==> config.mk <==
export PLATFORM = ihp-sg13g2
export DESIGN_NAME = cva6_tlb_sv32_core
export DESIGN_NICKNAME = d
export VERILOG_FILES = /design/src/rtl/cva6_tlb_sv32_core.sv
export SDC_FILE = /design/constraint.sdc
export NUM_CORES = 1
export LEC_CHECK = 0
export BUFFER_PORTS_ARGS = -buffer_cell sg13g2_buf_2
export CAP_MARGIN = 20
export CORE_MARGIN = 24
export CORE_UTILIZATION = 53
export CTS_BUF_LIST = sg13g2_buf_16
export DETAILED_ROUTE_END_ITERATION = 10
export PLACE_DENSITY = 0.82
export SYNTH_ARGS = -nofsm -noshare
export SYNTH_HDL_FRONTEND = slang
export SYNTH_SLANG_ARGS = --single-unit
==> constraint.sdc <==
create_clock -name clk_i -period 1.8 [get_ports clk_i]
set_input_delay 0.09 -clock clk_i [delete_from_list [all_inputs] [get_ports clk_i]]
set_output_delay 0.09 -clock clk_i [all_outputs]
set_load 0.02 [all_outputs]
==> src/rtl/cva6_tlb_sv32_core.sv <==
// Fully associative Sv32 TLB: zero-latency lookup, tree pseudo-LRU replacement,
// ASID/vaddr selective flush and raw state export.
module cva6_tlb_sv32_core #(
  parameter int unsigned TLB_ENTRIES = 4,
  parameter int unsigned ASID_WIDTH  = 1
) (
  input  logic                      clk_i,
  input  logic                      rst_ni,
  input  logic                      flush_i,
  input  logic [62:0]               update_i,
  input  logic                      lu_access_i,
  input  logic [ASID_WIDTH-1:0]     lu_asid_i,
  input  logic [31:0]               lu_vaddr_i,
  input  logic [ASID_WIDTH-1:0]     asid_to_be_flushed_i,
  input  logic [31:0]               vaddr_to_be_flushed_i,
  output logic [31:0]               lu_content_o,
  output logic                      lu_is_4M_o,
  output logic                      lu_hit_o,
  output logic [31*TLB_ENTRIES-1:0] port_tags_q_o,
  output logic [32*TLB_ENTRIES-1:0] port_content_q_o
);

  localparam int unsigned IDX_W  = (TLB_ENTRIES > 1) ? $clog2(TLB_ENTRIES) : 1;
  localparam int unsigned TREE_W = TLB_ENTRIES - 1;

  typedef struct packed {
    logic [8:0] asid;
    logic [9:0] vpn1;
    logic [9:0] vpn0;
    logic       is_4m;
    logic       valid;
  } tag_t;

  tag_t              tags_q    [TLB_ENTRIES];
  tag_t              tags_d    [TLB_ENTRIES];
  logic [31:0]       content_q [TLB_ENTRIES];
  logic [31:0]       content_d [TLB_ENTRIES];
  logic [TREE_W-1:0] tree_q, tree_d;

  logic [TLB_ENTRIES-1:0] lu_match;
  logic [TLB_ENTRIES-1:0] fl_match;
  logic [IDX_W-1:0]       hit_idx;
  logic [IDX_W-1:0]       victim;
  logic [IDX_W:0]         vict_node;
  logic                   vict_dir;
  logic                   fl_asid_zero, fl_vaddr_zero, fl_vm, fl_am;

  logic unused_vaddr_bits;
  assign unused_vaddr_bits = ^lu_vaddr_i[11:0];

  // Mark an entry most-recently-used: every node on its path points to the other half.
  function automatic logic [TREE_W-1:0] plru_touch(input logic [TREE_W-1:0] tree,
                                                   input logic [IDX_W-1:0]  entry);
    logic [TREE_W-1:0] t;
    logic [IDX_W-1:0]  path;
    logic [IDX_W:0]    node;
    logic              dir;
    t    = tree;
    path = entry;
    node = '0;
    for (int unsigned lvl = 0; lvl < IDX_W; lvl++) begin
      dir                   = path[IDX_W-1];
      t[node[IDX_W-1:0]]    = ~dir;
      node                  = (node << 1) + (IDX_W+1)'(1) + (IDX_W+1)'(dir);
      path                  = path << 1;
    end
    return t;
  endfunction

  // Lookup: lowest-index matching entry drives the result.
  always_comb begin
    lu_match     = '0;
    hit_idx      = '0;
    lu_hit_o     = 1'b0;
    lu_content_o = '0;
    lu_is_4M_o   = 1'b0;
    for (int unsigned i = 0; i < TLB_ENTRIES; i++) begin
      lu_match[i] = tags_q[i].valid
                  && (tags_q[i].vpn1 == lu_vaddr_i[31:22])
                  && (tags_q[i].is_4m || (tags_q[i].vpn0 == lu_vaddr_i[21:12]))
                  && ((tags_q[i].asid == 9'(lu_asid_i)) || content_q[i][5]);
    end
    for (int unsigned i = 0; i < TLB_ENTRIES; i++) begin
      if (lu_match[i] && !lu_hit_o) begin
        lu_hit_o     = 1'b1;
        hit_idx      = IDX_W'(i);
        lu_content_o = content_q[i];
        lu_is_4M_o   = tags_q[i].is_4m;
      end
    end
  end

  // Flush selection: a zero selector acts as a wildcard; globals survive ASID flushes.
  always_comb begin
    fl_match      = '0;
    fl_vm         = 1'b0;
    fl_am         = 1'b0;
    fl_asid_zero  = (asid_to_be_flushed_i == '0);
    fl_vaddr_zero = (vaddr_to_be_flushed_i == '0);
    for (int unsigned i = 0; i < TLB_ENTRIES; i++) begin
      fl_vm = (tags_q[i].vpn1 == vaddr_to_be_flushed_i[31:22])
            && (tags_q[i].is_4m || (tags_q[i].vpn0 == vaddr_to_be_flushed_i[21:12]));
      fl_am = !content_q[i][5] && (tags_q[i].asid == 9'(asid_to_be_flushed_i));
      fl_match[i] = (fl_asid_zero || fl_am) && (fl_vaddr_zero || fl_vm);
    end
  end

  // Victim: follow the tree from the root, 0 = lower half, 1 = upper half.
  always_comb begin
    victim    = '0;
    vict_node = '0;
    vict_dir  = 1'b0;
    for (int unsigned lvl = 0; lvl < IDX_W; lvl++) begin
      vict_dir  = tree_q[vict_node[IDX_W-1:0]];
      victim    = (victim << 1) | IDX_W'(vict_dir);
      vict_node = (vict_node << 1) + (IDX_W+1)'(1) + (IDX_W+1)'(vict_dir);
    end
  end

  // Next state: flush wins over update; update's MRU marking is applied last.
  always_comb begin
    tags_d    = tags_q;
    content_d = content_q;
    tree_d    = tree_q;
    if (flush_i) begin
      for (int unsigned i = 0; i < TLB_ENTRIES; i++) begin
        if (fl_match[i]) tags_d[i].valid = 1'b0;
      end
    end else begin
      if (lu_access_i && lu_hit_o) tree_d = plru_touch(tree_d, hit_idx);
      if (update_i[62]) begin
        tags_d[victim].asid  = update_i[40:32];
        tags_d[victim].vpn1  = update_i[60:51];
        tags_d[victim].vpn0  = update_i[50:41];
        tags_d[victim].is_4m = update_i[61];
        tags_d[victim].valid = 1'b1;
        content_d[victim]    = update_i[31:0];
        tree_d               = plru_touch(tree_d, victim);
      end
    end
  end

  always_ff @(posedge clk_i or negedge rst_ni) begin
    if (!rst_ni) begin
      for (int unsigned i = 0; i < TLB_ENTRIES; i++) begin
        tags_q[i]    <= '0;
        content_q[i] <= '0;
      end
      tree_q <= '0;
    end else begin
      tags_q    <= tags_d;
      content_q <= content_d;
      tree_q    <= tree_d;
    end
  end

  for (genvar g = 0; g < TLB_ENTRIES; g++) begin : g_port
    assign port_tags_q_o[31*g +: 31]    = tags_q[g];
    assign port_content_q_o[32*g +: 32] = content_q[g];
  end

endmodule

==> results.yml, run 1 <==
run_status:
  outcome: "finished with violations"
  violations: "setup timing"
timing:
  setup_slack_ns: -0.4422
  min_period_over_period: 1.246
  slew_viol_final: 0
  fin_hold_ws_ns: 0.02967
  finalHoldViolations: 0
  setup_viol: 36
  worstMarginPinSlew_ns: 0.5233
  drv_fanout: 0
  grt_setup_unrepaired: "yes"
  fin_skew_ns: 0.005818
  max_freq_mhz: 446.0
  maxSlewHeadroom: 0.7913
  fin_crit_ns: 2.242
setup_path:
  regToRegSetupSlack_ns: -0.12
  worstSetupPathType: "reg -> out"
  crit_slowest_cell: "nand4_1"
  startpoint_type: "flop"
  cp.depth: 13
  cpLargestDelayFamily: "buffers and inverters"
  path_max_fanout: 7
  cp-end-kind: "output port"
  r2r-start: "port_tags_q_o[3]"
  slowest_delay_ns: 0.26
  startpoint: "port_tags_q_o[67]"
  cp.arrival_ns: 2.15
  crit_path_frequent_cell: "buf_8"
  critPathBufInv: 6
  critPathRequiredTime_ns: 1.71
  path_cells: "xor2_1 > nor4_2 > nand4_1 > buf_1 > a221oi_1 > buf_4 > buf_16 > buf_2 > buf_8 > nand3b_1 > a22oi_1 > a21o_1 > buf_8"
  r2r_cells: 14
route:
  vias_per_cell: 6.437
  ant_nets: 0
  dr_total_vias: 10860
  drc: 0
  drt-total-wl_mm: 66.70
  first_pass_iters: 5
  drt-initial-drc-count: 991
  wire_per_inst_microns: 39.54
flow_run:
  max_cap_viol_count: 0
cells_and_area:
  finish.utilization: 0.7293
  diodes: 0
  layout.nets: 1821
  drive_gt1_frac: 0.3106
  synthToLayoutAreaGrowth_pct: 33.82
global_route:
  metal4_usage: 0.007021
  track_usage: 0.1252
  grt_pass1_vias: 11040
  grt_pass1_wl_mm: 92.82
  globalRoutemetal3Util: 0.1928
  grt_util_metal2: 0.3135
  grt_max_degree: 9
  grt.overflow.total: 0
  antenna_found_initial: 0
  busiest_layer: "Metal2"
die:
  n_tap_cell: 0
  start_util: 0.5450
  dieHeight_microns: 257.8
  core_area_sq_um: 42820
  dieArea_sq_um: 66480
  die_w_microns: 257.8
  ios: 419
  fp-row-count: 54
worst_hold_path:
  worstHoldStart: "update_i[5]"
  min_path_cells: 3
  worst_hold_path_type: "in -> reg"
place:
  port_buffers: 406
  dp_slack_ns: -0.09934
  place_hpwl_mm: 52.87
  gp_congestion: 0.6003
logic_synthesis:
  synth_compound_area_frac: 0.05834
  ys_types: 31
  syn-cell-area_sq_um: 23330
  yosysTopAreaCell: "dfrbpq_1"
  synthSimpleGateAreaFrac: 0.06952
  yosysSeqAreaShare: 0.5354
  syn_area_per_cell_sq_um: 21.73
  synth_comb_area_leader: "multiplexers"
  netlist.area_leader.share: 0.5354
  ys_top_cells_by_area: "dfrbpq_1, mux2_1, xnor2_1, xor2_1, a21o_1"
  ys.warnings.count: 1
  synth_seq_cells: 255
  ys.flop_type: "dfrbpq_1"
  synth_xor_area_frac: 0.1020
  synth_fp_nets: 1207
  synth_cells: 1074
  muxShareOfSynthArea: 0.1882
clocking:
  path_clk_slew_ns: 0.02
  cts_sinks: 255
  htreeDepth: 3
  clockRootBuffer: "buf_16"
  cts_buffers: 41
  cts_max_path_buffers: 3
  clock_latency_ns: 0.26
  cts_tree: "done"
pwr:
  powerDensity_nw_per_um2: 824.8
  p_total_mw: 25.76
  p_leak_nw: 1034
  peakVddDrop_v: 0.01173
==> synth_stat cells, types with 3 or more instances <==
cell type,n
a21o_1,35
o21ai_1,14
mux2_1,242
a21oi_1,36
xor2_1,79
dfrbpq_1,255
buf_1,59
a221oi_1,8
nand4_1,27
nand2_1,11
nor3_1,7
xnor2_1,85
buf_8,7
buf_4,5
nor4_1,37
buf_2,20
a22oi_1,32
inv_1,44
nand3_1,10
nand3b_1,34
and4_1,3
nor2_1,12
==> sequential cells by signal, indices dropped and copies added, names as in the netlist <==
name,flops
port_content_q_o,128
port_tags_q_o,124
tree_q,3
==> cell type report <==
class / instances / area, sq um
Timing Repair Buffer: 662 / 6780
Sequential cell: 255 / 12500
Inverter: 44 / 239.5
Clock buffer: 41 / 1860
Fill cell: 1692 / 11590
Clock inverter: 1 / 5.443
Multi-Input combinational cell: 684 / 9847
==> placed cells by master (no fill, tap or decap), types with 2 or more instances in the layout <==
master / netlist / layout
a21o_1: 35 / 35
a21oi_1: 36 / 34
a21oi_2: 0 / 2
a221oi_1: 8 / 8
a22oi_1: 32 / 32
and2_1: 2 / 2
and4_1: 3 / 3
buf_1: 59 / 192
buf_16: 0 / 51
buf_2: 20 / 399
buf_4: 5 / 13
buf_8: 7 / 47
dfrbpq_1: 255 / 253
dfrbpq_2: 0 / 2
inv_1: 44 / 45
mux2_1: 242 / 242
nand2_1: 11 / 10
nand2b_1: 2 / 2
nand3_1: 10 / 10
nand3b_1: 34 / 34
nand4_1: 27 / 27
nor2_1: 12 / 12
nor3_1: 7 / 7
nor4_1: 37 / 30
nor4_2: 0 / 7
o21ai_1: 14 / 14
or2_1: 2 / 2
xnor2_1: 85 / 85
xor2_1: 79 / 79
==> worst min-delay path: stages <==
cell     delay (ns)
buf_2          0.08
nand2_1        0.04
o21ai_1        0.04
==> per-stage QoR <==
step / cells / TNS [ns] / cell area [sq um]
finish: 1687 / -13.67 / 31230
global route: 1687 / -19.69 / 31230
CTS: 1676 / -10.48 / 30760
detailed placement: 1616 / -2.427 / 28310
global placement: 1616 / -2.160 / 28310
floorplan: 1074 / 0 / 23340
==> path summary, 6_finish.rpt <==
| check | end |
|---|---|
| setup / recovery | lu_content_o[17] |
| hold / removal | port_content_q_o[37] |
| setup reg to reg | tree_q[0] |
| hold reg to reg | port_content_q_o[30] |
| max in group asynchronous | port_content_q_o[1] |
| min in group asynchronous | port_content_q_o[13] |
==> repair_timing <==
action / CTS / global route
endpoints found under the setup margin: 37 / 36
gates resized for setup: 45 / 33
hold endpoints to repair: 1 / 0
hold buffers: 1 / 0
cloned: 0 / 0
pin swaps: 24 / 12
setup buffers: 19 / 14
==> power by group <==
group / switching [mW] / total [mW] / internal, mW
combinational: 4.28 / 7.91 / 3.63
clock: 1.66 / 4.98 / 3.32
sequential: 1.58 / 12.9 / 11.3
==> cells by family (layout without fill, tap and decap cells) <==
family,Yosys count,in the layout
buffers and inverters,135,748
flip-flops,255,255
XOR/XNOR,164,164
multiplexers,242,242
AO/OA/AOI/OAI,125,125
AND/OR/NAND/NOR,153,153
==> per-layer routing <==
metal | vias to the layer above | wire [microns]
Metal5 | - | 191
Metal4 | 18 | 4214
Metal3 | 468 | 28380
Metal2 | 5136 | 33920
Metal1 | 5238 | -
Note: power is estimated with default switching activity, not from simulation.
==> inputs of run 2 (changes only) <==
--- a/config.mk
+++ b/config.mk
@@ -11,7 +11,7 @@
 export CORE_UTILIZATION = 53
 export CTS_BUF_LIST = sg13g2_buf_16
 export DETAILED_ROUTE_END_ITERATION = 10
-export PLACE_DENSITY = 0.82
+export PLACE_DENSITY_LB_ADDON = 0.3
 export SYNTH_ARGS = -nofsm -noshare
 export SYNTH_HDL_FRONTEND = slang
 export SYNTH_SLANG_ARGS = --single-unit
==> run 2 against run 1 <==
The flow still finishes with violations (setup timing). Via count decreased by 2.7%. Clock skew increased by 0.00080 ns. Register-to-register slack got worse by 0.02 ns. Routed wire length decreased by 1.2%. Final cell count decreased by 2.1%. Design area decreased by 1.0%. Sequential power about the same. Die area unchanged. Combinational power decreased by 2%.
==> results.yml, run 2 (same netlist as run 1, synthesis figures left out) <==
place:
  place_hpwl_mm: 53.12
  port_buffers: 406
  gp_congestion: 0.5789
pwr:
  powerDensity_nw_per_um2: 828.6
  p_leak_nw: 1036
  peakVddDrop_v: 0.01147
die:
  fp-row-count: 54
  core_area_sq_um: 42820
  dieArea_sq_um: 66480
  dieHeight_microns: 257.8
  start_util: 0.5450
  n_tap_cell: 0
  ios: 419
  die_w_microns: 257.8
clocking:
  cts_buffers: 41
  cts_sinks: 255
  cts_max_path_buffers: 3
  clockRootBuffer: "buf_16"
  cts_tree: "done"
  path_clk_slew_ns: 0.02
  clock_latency_ns: 0.26
  htreeDepth: 3
timing:
  min_period_over_period: 1.197
  maxSlewHeadroom: 0.8107
  grt_setup_unrepaired: "yes"
  fin_skew_ns: 0.006617
  final.setup.tns_ns: -10.57
  worstMarginPinSlew_ns: 0.4746
  setup_viol: 36
  drv_fanout: 0
  fin_crit_ns: 2.155
  max_freq_mhz: 464.0
  slew_viol_final: 0
  finalHoldViolations: 0
  setup_slack_ns: -0.3552
setup_path:
  startpoint_type: "flop"
  cp-end-kind: "output port"
  cpLargestDelayFamily: "simple AND/OR/NAND/NOR gates"
  critPathBufInv: 5
  cp.arrival_ns: 2.07
  path_cells: "xor2_1 > nor4_2 > nand4_1 > buf_1 > a221oi_1 > buf_2 > buf_8 > buf_1 > nand3b_1 > a22oi_1 > a21o_1 > buf_8"
  path_max_fanout: 6
  slowest_delay_ns: 0.27
  worstSetupPathType: "reg -> out"
  crit_slowest_cell: "nand4_1"
  critPathRequiredTime_ns: 1.71
global_route:
  grt_max_degree: 9
  grt_pass1_vias: 11070
  track_usage: 0.1264
  antenna_found_initial: 0
  grt.overflow.total: 0
  grt_pass1_wl_mm: 93.39
route:
  wire_per_inst_microns: 39.89
  vias_per_cell: 6.400
  drt-initial-drc-count: 649
  dr_total_vias: 10570
  first_pass_iters: 5
  ant_nets: 0
  drc: 0
  drt-total-wl_mm: 65.90
cells_and_area:
  layout_common_cells: "buf_2, dfrbpq_1, mux2_1"
  synthToLayoutAreaGrowth_pct: 32.43
  regArea_sq_um: 12500
  diodes: 0
  multiInputGateArea_sq_um: 9841
  largest_reg_flops: 128
  final_common_cell: "buf_2"
  layout.nets: 1786
  finish.utilization: 0.7218
  fillers: 1770
  drive_gt1_frac: 0.3160
run_status:
  violations: "setup timing"
  outcome: "finished with violations"
flow_run:
  max_cap_viol_count: 0
worst_hold_path:
  worst_hold_path_type: "in -> reg"
==> run 2: worst paths after layout <==
check / from / slack, ns / cells past startpoint / end
max in group asynchronous: rst_ni / 1.00 / 4 / port_tags_q_o[114]
max: port_tags_q_o[66] / -0.36 / 12 / lu_content_o[8]
min reg2reg: tree_q[1] / 0.32 / 2 / tree_q[1]
max reg2reg: port_tags_q_o[8] / -0.14 / 14 / tree_q[0]
min in group asynchronous: rst_ni / 0.13 / 1 / port_content_q_o[66]
min: update_i[57] / 0.05 / 2 / port_tags_q_o[49]
==> run 2: stage by stage <==
step | instance area [sq um] | cells | power, mW | setup slack (ns) | hold slack, ns
2_1_floorplan | 23340 | 1074 | 16.65 | 0.3051 | 0.1856
3_5_place_dp | 27990 | 1589 | 20.53 | -0.1772 | 0.2815
5_1_grt | 30900 | 1652 | 26.55 | -0.5180 | 0.01489
4_1_cts | 30470 | 1646 | 25.58 | -0.3418 | 0.01296
6_report | 30900 | 1652 | 25.61 | -0.3552 | 0.04830
3_3_place_gp | 27970 | 1586 | 20.35 | -0.1301 | 0.2769
==> run 2: timing repair <==
action | in CTS | in global routing
setup buffers | 14 | 10
hold buffers | 2 | 0
pin swaps | 23 | 25
gates resized for setup | 48 | 37
setup endpoints to repair | 36 | 37
hold endpoints to repair | 6 | 0
==> run 2: per-layer routing <==
layer   track usage  vias up  wire (microns)
Metal1            -     5156               -
Metal2       0.3073     5075           33040
Metal3       0.2029      341           29780
Metal4     0.006562        0            3089
Metal5            0        -               0
==> run 2: area by class of cell <==
cell class / count / area share
multi-input cells: 684 / 0.3185
clock inverters: 1 / 0.0001761
inverters: 44 / 0.007750
repair buffers: 627 / 0.2088
clock buffers: 41 / 0.06018
flip-flops and latches: 255 / 0.4046
==> run 2: power breakdown <==
part	internal (mW)	switching (mW)
Clock	3.32	1.67
Sequential	11.3	1.59
Combinational	3.56	4.16
Total	18.2	7.43
==> inputs of run 3 (changes only) <==
--- a/config.mk
+++ b/config.mk
@@ -11,6 +11,7 @@
 export CORE_UTILIZATION = 53
 export CTS_BUF_LIST = sg13g2_buf_16
 export DETAILED_ROUTE_END_ITERATION = 10
+export HOLD_SLACK_MARGIN = 0.06
 export PLACE_DENSITY_LB_ADDON = 0.3
 export SYNTH_ARGS = -nofsm -noshare
 export SYNTH_HDL_FRONTEND = slang
==> constraint.sdc (replaced) <==
create_clock -name clk_i -period 2.4 [get_ports clk_i]
set_input_delay 0.12 -clock clk_i [delete_from_list [all_inputs] [get_ports clk_i]]
set_output_delay 0.12 -clock clk_i [all_outputs]
set_load 0.02 [all_outputs]
==> run 3 against run 2 <==
The flow now finishes without violations. Routed wire length fell by 1.8%. Utilization fell by 1.8 points. Hold slack improved by 0.039 ns. Critical endpoint is now lu_content_o[26]. First-iteration DRC count rose by 17%. Total power fell by 25%. Count of clock-buffer cells in the layout did not move. Register-to-register slack improved by 0.72 ns. Global-route usage fell by 0.17 points. Critical path depth rose by 1. Clock power fell by 25%. Final cell count fell by 1.3%.
==> results.yml, run 3 (same netlist as run 1, synthesis figures left out) <==
setup_path:
  startpoint: "port_tags_q_o[40]"
  path_max_fanout: 8
  critPathRequiredTime_ns: 2.28
  reg2reg_to: "tree_q[0]"
  slowest_delay_ns: 0.30
  r2r_cells: 10
  cp.arrival_ns: 2.18
  cp-end-kind: "output port"
  startpoint_type: "flop"
  crit_slowest_cell: "nand4_1"
  regToRegSetupSlack_ns: 0.58
  r2r-start: "port_tags_q_o[66]"
  crit_path_frequent_cell: "buf_2"
  worstSetupPathType: "reg -> out"
  path_cells: "xor2_1 > nor4_2 > nand4_1 > a221oi_1 > buf_2 > buf_8 > buf_2 > buf_2 > buf_1 > nand3b_1 > a22oi_1 > a21o_1 > buf_2"
place:
  port_buffers: 406
  gp_congestion: 0.5811
  dp_slack_ns: 0.1034
  placed_cell_area_sq_um: 27320
  dp.cells: 1534
  place_hpwl_mm: 52.06
timing:
  grt_setup_unrepaired: "no"
  max_freq_mhz: 435.1
  fin_skew_ns: 0.006773
  finalHoldViolations: 0
  worstMarginPinSlew_ns: 0.6855
  drv_fanout: 0
  fin_hold_ws_ns: 0.08721
  final.setup.tns_ns: 0
  maxSlewHeadroom: 0.7266
  fin_crit_ns: 2.298
  setup_slack_ns: 0.1019
  slew_viol_final: 0
  min_period_over_period: 0.9575
  setup_viol: 0
worst_hold_path:
  worst_hold_path_type: "in -> reg"
  worstHoldStart: "update_i[8]"
  min_path_cells: 2
  whs_endpoint: "port_content_q_o[40]"
pwr:
  peakVddDrop_v: 0.01108
  p_leak_nw: 1051
  powerDensity_nw_per_um2: 633.4
  p_total_mw: 19.10
cells_and_area:
  diodes: 0
  largest_reg_flops: 128
  final_area_sq_um: 30150
  layout.nets: 1764
  finish.utilization: 0.7042
  final_common_cell: "buf_2"
  synthToLayoutAreaGrowth_pct: 29.20
  drive_gt1_frac: 0.3080
  layoutNonFillerInstCount: 1630
  layout_common_cells: "buf_2, dfrbpq_1, mux2_1"
run_status:
  outcome: "complete, no violations"
die:
  core_area_sq_um: 42820
  fp-row-count: 54
  die_w_microns: 257.8
  dieHeight_microns: 257.8
  start_util: 0.5450
  n_tap_cell: 0
  ios: 419
  dieArea_sq_um: 66480
clocking:
  clockRootBuffer: "buf_16"
  path_clk_slew_ns: 0.03
  cts_sinks: 255
  htreeDepth: 3
  cts_max_path_buffers: 3
  clock_latency_ns: 0.26
  cts_buffers: 41
  cts_tree: "done"
global_route:
  grt_max_degree: 9
  grt_pass1_wl_mm: 92.23
  grt.overflow.total: 0
  track_usage: 0.1247
  antenna_found_initial: 0
  grt_pass1_vias: 10980
route:
  drc: 0
  ant_nets: 0
  vias_per_cell: 6.423
  first_pass_iters: 5
  dr_total_vias: 10470
  drt-total-wl_mm: 64.72
  drt-initial-drc-count: 762
  wire_per_inst_microns: 39.71
flow_run:
  max_cap_viol_count: 0
run 3: cell count changes in the layout (fill, tap and decap cells not counted), moves of 7 or more:
cell	change
dlygate4sd3_1	+43
buf_16	-10
buf_8	-39
buf_1	-50
a21oi_2	-7
buf_2	+34
a21oi_1	+7
run 3: worst max-delay path, delay by kind of cell (launching register included):
kind                   cells  cell delay (ns)
buffers and inverters      6             0.63
AND/OR/NAND/NOR            3             0.57
AO/OA/AOI/OAI              3             0.40
flip-flops                 1             0.21
XOR/XNOR                   1             0.12
run 3: worst max path at each step:
stage                                  end  slack, ns  cells after the start
final                     lu_content_o[26]       0.10                     13
after global routing      lu_content_o[25]      0.008                     11
after CTS                 lu_content_o[26]      0.009                     11
after detailed placement  lu_content_o[26]       0.10                     12
after global placement    lu_content_o[27]       0.25                     11
after floorplan            lu_content_o[0]       0.88                     10
run 3: final cells by class:
type	instances	area (sq um)
multi-input cells	684	9810
clock inverters	1	5.443
fillers	1830	12670
flip-flops and latches	255	12510
clock buffers	41	1860
repair buffers	605	5728
inverters	44	239.5
run 3: timing repair:
item	CTS	global route
pin swaps	6	11
hold buffers	45	0
gates resized for setup	3	29
cloned	0	0
setup buffers	5	4
hold endpoints to repair	127	0
endpoints found under the setup margin	31	30
run 3: routing by layer:
layer   global-route usage  wire length [microns]
Metal5                   0                      7
Metal4            0.002756                   2260
Metal3              0.2037                  29890
Metal2              0.3025                  32560
run 3: power breakdown:
part | internal (mW) | switching (mW) | total (mW)
clock network | 2.49 | 1.26 | 3.75
logic | 2.61 | 2.87 | 5.48
registers | 8.48 | 1.38 | 9.87
